[config.mk]
export PLATFORM = ihp-sg13g2
export DESIGN_NAME = lector_contadores
export DESIGN_NICKNAME = d
export VERILOG_FILES = /design/src/rtl/lector_contadores.sv
export SDC_FILE = /design/constraint.sdc
export NUM_CORES = 1
export LEC_CHECK = 0
export BUFFER_PORTS_ARGS = -buffer_cell sg13g2_buf_2
export CAP_MARGIN = 20
export CORE_UTILIZATION = 40
export DETAILED_ROUTE_END_ITERATION = 16
export HOLD_SLACK_MARGIN = 0.12
export PLACE_DENSITY = 0.71
export SYNTH_ARGS = -nofsm -noshare
export SYNTH_HDL_FRONTEND = slang
export SYNTH_SLANG_ARGS = --single-unit
[constraint.sdc]
create_clock -name clk -period 2.62 [get_ports clk]
set_input_delay 0.524 -clock clk [delete_from_list [all_inputs] [get_ports clk]]
set_output_delay 0.524 -clock clk [all_outputs]
set_load 0.01 [all_outputs]
[src/rtl/lector_contadores.sv]
// Counter-bank reader: on start, waits for idle, reads the N_CNT output-word counters
// one per cycle, sums them and compares the total against the expected word count.
module lector_contadores #(
  parameter int DATA_W = 5,
  parameter int N_CNT  = 4,
  parameter int IDX_W  = 2,
  parameter int SUM_W  = 7
) (
  input  logic              clk,
  input  logic              rst,
  input  logic              start,
  input  logic              idle,
  input  logic [DATA_W-1:0] data_in,
  input  logic              valid_in,
  input  logic [SUM_W-1:0]  esperado,
  output logic              req,
  output logic [IDX_W-1:0]  idx,
  output logic [DATA_W-1:0] cnt_0,
  output logic [DATA_W-1:0] cnt_1,
  output logic [DATA_W-1:0] cnt_2,
  output logic [DATA_W-1:0] cnt_3,
  output logic [SUM_W-1:0]  total,
  output logic              busy,
  output logic              done,
  output logic              match
);

  typedef enum logic [1:0] {REPOSO, WAIT_IDLE, LECTURA, FIN} state_t;

  localparam logic [IDX_W-1:0] LAST_IDX = IDX_W'(N_CNT - 1);

  state_t            state_reg;
  logic [IDX_W-1:0]  ptr_reg;
  logic [DATA_W-1:0] cnt_reg [N_CNT];
  logic [SUM_W-1:0]  total_reg;
  logic [SUM_W-1:0]  esperado_q;
  logic              match_reg;

  always_ff @(posedge clk) begin
    if (rst) begin
      state_reg  <= REPOSO;
      ptr_reg    <= '0;
      total_reg  <= '0;
      esperado_q <= '0;
      match_reg  <= 1'b0;
      for (int i = 0; i < N_CNT; i++) cnt_reg[i] <= '0;
    end else begin
      case (state_reg)
        REPOSO: begin
          // Results of the previous sweep stay visible until a new sweep is accepted.
          if (start) begin
            state_reg  <= WAIT_IDLE;
            ptr_reg    <= '0;
            total_reg  <= '0;
            esperado_q <= esperado;
            match_reg  <= 1'b0;
            for (int i = 0; i < N_CNT; i++) cnt_reg[i] <= '0;
          end
        end
        WAIT_IDLE: begin
          if (idle) state_reg <= LECTURA;
        end
        LECTURA: begin
          // A read that the bank does not validate is simply retried on the same index.
          if (valid_in) begin
            cnt_reg[ptr_reg] <= data_in;
            total_reg        <= total_reg + SUM_W'(data_in);
            if (ptr_reg == LAST_IDX) state_reg <= FIN;
            else                     ptr_reg   <= ptr_reg + IDX_W'(1);
          end
        end
        FIN: begin
          match_reg <= (total_reg == esperado_q);
          state_reg <= REPOSO;
        end
        default: state_reg <= REPOSO;
      endcase
    end
  end

  assign req   = (state_reg == LECTURA);
  assign idx   = ptr_reg;
  assign busy  = (state_reg != REPOSO);
  assign done  = (state_reg == FIN);
  assign total = total_reg;
  assign match = match_reg;
  assign cnt_0 = cnt_reg[0];
  assign cnt_1 = cnt_reg[1];
  assign cnt_2 = cnt_reg[2];
  assign cnt_3 = cnt_reg[3];

endmodule

==> results of run 1 <==
## how the worst max path moves through the flow
stage	to	start	cells past startpoint	slack (ns)
after CTS	req	state_reg[1]$_SDFFE_PP0P_	2	1.32
after detailed placement	total[3]$_SDFFE_PP0P_	rst	8	1.09
after floorplan	total[6]$_SDFFE_PP0P_	data_in[2]	5	1.39
after global placement	total[3]$_SDFFE_PP0P_	rst	8	1.15
final	total[3]$_SDFFE_PP0P_	rst	8	1.34
after global routing	cnt_reg[1][0]$_SDFFCE_PN0P_	state_reg[1]$_SDFFE_PP0P_	6	1.23
## cell families after synthesis
kind of cell              after synthesis  share of synthesized area
DFF                                    39                      0.514
and+or+nand+nor                       101                      0.239
other                                   1                    0.00195
muxes                                   4                     0.0200
AOI/OAI and AO/OA                      52                      0.137
buffers and inverters                  22                     0.0498
xor gates and xnor gates               10                     0.0390
## placed cells by master, fill, tap and decap left out, drive strengths merged, types with 2 or more instances in the layout
cell type | netlist | layout
nand2 | 39 | 39
inv | 11 | 12
nor3 | 7 | 7
a21oi | 14 | 14
mux2 | 4 | 4
tiehi | 1 | 39
nand3 | 19 | 19
dfrbpq | 39 | 39
nand3b | 3 | 3
o21ai | 27 | 27
and2 | 5 | 5
nor4 | 3 | 3
a221oi | 3 | 3
or3 | 4 | 4
or2 | 2 | 2
buf | 11 | 70
xnor2 | 3 | 3
xor2 | 7 | 7
a21o | 3 | 3
nor2b | 3 | 3
nor2 | 13 | 13
a22oi | 5 | 5
## stage by stage
| stage | setup slack [ns] | cell area (um2) | total power, uW |
|---|---|---|---|
| 3_3_place_gp | 1.15 | 4400 | 912 |
| 3_5_place_dp | 1.09 | 4400 | 913 |
| 2_1_floorplan | 1.39 | 3990 | 885 |
| 6_report | 1.34 | 4540 | 1160 |
| 4_1_cts | 1.32 | 4540 | 1170 |
| 5_1_grt | 1.23 | 4540 | 1200 |
## power breakdown
group	switching, uW	internal (uW)
sequential	6.54	818
combinational	49.9	28.8
clock	131	127
total	187	974
## routing by layer
layer | routed length (um) | global-route usage
Metal2 | 3580 | 0.144
Metal3 | 3420 | 0.0987
Metal4 | 91 | 0
Metal5 | 0 | 0
## cell type report
cell class | instances | area, um2 | share of cell area
tie cells | 39 | 283 | 0.0624
repair buffers | 61 | 532 | 0.117
flip-flops and latches | 39 | 1910 | 0.421
multi-input cells | 167 | 1610 | 0.356
clock inverters | 1 | 5.44 | 0.00120
clock buffers | 9 | 131 | 0.0288
inverters | 11 | 61.7 | 0.0136
## worst max-delay path, stage by stage
cell and delay (ns):
buf_2 0.08, buf_1 0.13, buf_1 0.17, buf_1 0.16, nor2_1 0.10, nand2_1 0.07, a21oi_1 0.08, nand3b_1 0.08
==> results.toml, run 1 <==
[run_status]
status = "finished clean"

[worst_setup_path]
arrival_ns = 1.39
worstRegToRegCells = 6
startpoint_type = "input pin"
r2r_start = "state_reg[1]$_SDFFE_PP0P_"
cp_data_required_time_ns = 2.73
r2r_slack_ns = 1.39
cp-end-kind = "register"
crit_type = "input pin to register"
critPathMaxFanout = 8
r2r-end = "cnt_reg[1][4]$_SDFFCE_PN0P_"

[hold_path]
timing.hold.worst_endpoint = "cnt_reg[2][4]$_SDFFCE_PN0P_"
hold_class = "register to register"
min_from = "cnt_reg[2][4]$_SDFFCE_PN0P_"
hold-path-cell-count = 2

[route]
wirelength_um = 7090
post_drt_wl_per_cell_um = 21.7
vias = 1752
vias_per_cell = 5.36
drc_errors = 0
drtIter0Drc = 59
firstDrtPassIters = 4
ant_nets = 0

[synth]
synthCells = 229
ys_seq_elements = 39
syn_area_per_cell_um2 = 16.2
synth_area_um2 = 3720
netlist_top_cells_count = "dfrbpq_1 (39), nand2_1 (36), o21ai_1 (27)"
yosys-top-cells-area = "dfrbpq_1 (51%), nand2_1 (7.0%), o21ai_1 (6.6%)"
synth_seq_area_share = 0.514
synth_top_area_frac = 0.514
synth_most_common_cell = "dfrbpq_1"
yosysUniqueCellTypes = 34
yosys.area.top_type = "dfrbpq_1"
synth_warnings = 1
synth_flop_cell = "dfrbpq_1"

[place]
dp_cells = 317
gp_congestion = 0.508
hpwl_um = 5610
io_buffers = 49

[sta]
clock_skew_ns = 0.00459
finalSetupTns_ns = 0
setup_violations = 0
hold_slack_ns = 0.288
hold_viol = 0
max_freq_mhz = 783
rsz0062_at_grt = "false"
drv_fanout = 0
fin_crit_sh = 0.488
drv_slew = 0
relSlewSlack = 0.915
fin_crit_ns = 1.28
worst_slew_pin_slew_ns = 0.214

[pwr]
leakagePower_uw = 0.301
ir_drop_mv = 3.78
power_density_nw_per_um2 = 256

[clock_network]
cts_tree = "done"
insertion_delay_ns = 0.23
postCtsResizedCells = 0
cts_sinks = 39
clock_path_buffers = 2
cts_hold_buf = 0
htree_levels = 3
cts_buffers = 9
clk_pin_slew_ns = 0.04
clock-root-buffer = "buf_4"
cts_setup_buffers = 0

[cells_and_area]
diodes = 0
area_delta_synth_final_pct = 22.1
final_layout_size_suffix_gt1_frac = 0.205
fin_nets = 345
instances_no_fill = 327
finish.utilization = 0.500
largest_reg_flops = 20
fillerInstances = 540

[die]
core_um2 = 9070
io_pins = 50
dieWidth_um = 131
tap_cells = 0
die-area_um2 = 17300
die_height_um = 131
start_util = 0.410
rows = 25

[global_routing]
grt_pass1_vias = 1821
grt_overflow = 0
grt_pass1_wl_um = 11200
antenna_found_initial = 0
grt_max_degree = 9
grtUsageTotal = 0.0593

[job]
cap_violations = 0
(Power assumes the default switching activity.)
==> inputs of run 2 (changes only) <==
==> constraint.sdc (replaced) <==
create_clock -name clk -period 1.2 [get_ports clk]
set_input_delay 0.24 -clock clk [delete_from_list [all_inputs] [get_ports clk]]
set_output_delay 0.24 -clock clk [all_outputs]
set_load 0.01 [all_outputs]
==> run 2 against run 1 <==
Against the previous run: register-to-register slack lost 1.3 ns; critical path type is now register to register; setup slack got worse by 1.2 ns; die area unchanged; critical endpoint is now total[6]$_SDFFE_PP0P_.
==> results.toml, run 2 (synthesis gave the netlist of run 1 again) <==
[sta]
hold_slack_ns = 0.181
finalSetupTns_ns = 0
drv_slew = 0
relSlewSlack = 0.910
max_freq_mhz = 919
clock_skew_ns = 0.00665
hold_viol = 0
rsz0062_at_grt = "false"
drv_fanout = 0
fin_crit_sh = 0.906
fin_crit_ns = 1.09
finalWorstSetupSlack_ns = 0.112
setup_violations = 0
worst_slew_pin_slew_ns = 0.227

[die]
dieWidth_um = 131
start_util = 0.410
die-area_um2 = 17300
rows = 25
core_um2 = 9070
tap_cells = 0
io_pins = 50
die_height_um = 131

[route]
drtIter0Drc = 84
wirelength_um = 7520
ant_nets = 0
firstDrtPassIters = 4
drc_errors = 0
wl_metal2_um = 3960
vias = 1816
vias_per_cell = 5.34
route.metal4.wl_um = 173
post_drt_wl_per_cell_um = 22.1
dr_wl_metal3_um = 3380

[worst_setup_path]
slowest_delay_ns = 0.22
crit_top_cell = "a221oi_1"
startpoint = "total[2]$_SDFFE_PP0P_"
cp_data_required_time_ns = 1.31
critPathMaxFanout = 5
r2r_start = "total[2]$_SDFFE_PP0P_"
worstPathCellList = "or2_1 > a221oi_1 > a221oi_1 > o21ai_1 > and3_1"
cp-end-kind = "register"
cp_slowest_cell = "a221oi_1"
startpoint_type = "register"
arrival_ns = 1.20
crit_type = "register to register"

[cells_and_area]
final_layout_size_suffix_gt1_frac = 0.218
layout_common_cells = "buf_2 (52), tiehi (39), dfrbpq_1 (38)"
area_delta_synth_final_pct = 26.1
regArea_um2 = 1910
final_area_um2 = 4690
diodes = 0
largest_reg_flops = 20
fillerInstances = 545
multi_input_area_um2 = 1610
fin_nets = 358
layout_commonest_cell = "buf_2"

[hold_path]
hold_class = "input pin to register"
min_from = "esperado[5]"

[pwr]
ir_drop_mv = 4.83
pwr-share-seq = 0.699
sw_frac_of_total = 0.167
p_int_uw = 2140
clkPwrFrac = 0.224
power_density_nw_per_um2 = 549
combPwrFrac = 0.076
p_sw_uw = 429
leakagePower_uw = 0.293

[place]
io_buffers = 49
place_area_um2 = 4490
gp_congestion = 0.518
hpwl_um = 5940
pre_cts_ws_ns = 0.0169

[clock_network]
insertion_delay_ns = 0.23
clock_path_buffers = 2
clk_pin_slew_ns = 0.04
cts_buffers = 9
htree_levels = 3
cts_tree = "done"
cts_hold_buf = 0
cts_sinks = 39
clock-root-buffer = "buf_4"

[global_routing]
grt_overflow = 0
grtUsageTotal = 0.0618
antenna_found_initial = 0
grt_pass1_wl_um = 11800
grt_max_degree = 9
grt_pass1_vias = 1899

[job]
cap_violations = 0

[run_status]
status = "finished clean"
[run 2: changes by cell type in the layout (fill, tap and decap cells not counted), sizes merged]
cell | before | now
buf | 70 | 83
[run 2: power groups by stage]
stage	logic, uW	registers, uW	clock network (uW)
3_5_place_dp	185	1820	0
4_1_cts	186	1800	602
5_1_grt	220	1800	657
6_report	196	1800	577
2_1_floorplan	112	1820	0
3_3_place_gp	181	1820	0
[run 2: final cells by class]
type,instances,share of cell area
sequential,39,0.408
clock inverter,1,0.00116
timing repair buffer,74,0.145
clock buffer,9,0.0279
inverter,11,0.0132
multi-input combinational,167,0.344
tie,39,0.0604
[run 2: worst max-delay path, delay by kind of cell, from the launching register on]
family | cells | cell delay, ns
flip-flops | 1 | 0.21
AND/OR/NAND/NOR | 2 | 0.27
AO/OA/AOI/OAI | 3 | 0.49
[run 2: per-stage QoR]
| step | util | power [uW] | std cells |
|---|---|---|---|
| CTS | 0.510 | 2590 | 334 |
| floorplan | - | 1930 | 267 |
| detailed placement | 0.495 | 2010 | 324 |
| global placement | 0.495 | 2000 | 324 |
| global route | 0.517 | 2680 | 340 |
| finish | 0.517 | 2570 | 340 |
[run 2: path summary, 6_finish.rpt]
check / endpoint / slack, ns / depth (start not counted)
worst min-delay path: esperado_q[5]$_SDFFE_PP0P_ / 0.18 / 3
worst min register to register: cnt_reg[2][4]$_SDFFCE_PN0P_ / 0.29 / 2
worst max register to register: total[6]$_SDFFE_PP0P_ / 0.11 / 5
worst max-delay path: total[6]$_SDFFE_PP0P_ / 0.11 / 5
[run 2: layer usage]
metal / global-route usage / vias up / share of wire
Metal5: 0 / - / 0.00040
Metal4: 0 / 2 / 0.023
Metal3: 0.0987 / 32 / 0.45
Metal2: 0.156 / 779 / 0.53
Metal1: - / 1003 / -
[run 2: timing repair]
action	in CTS	in global routing
endpoints found under the setup margin	0	11
resized for setup	0	2
setup buffers	0	6
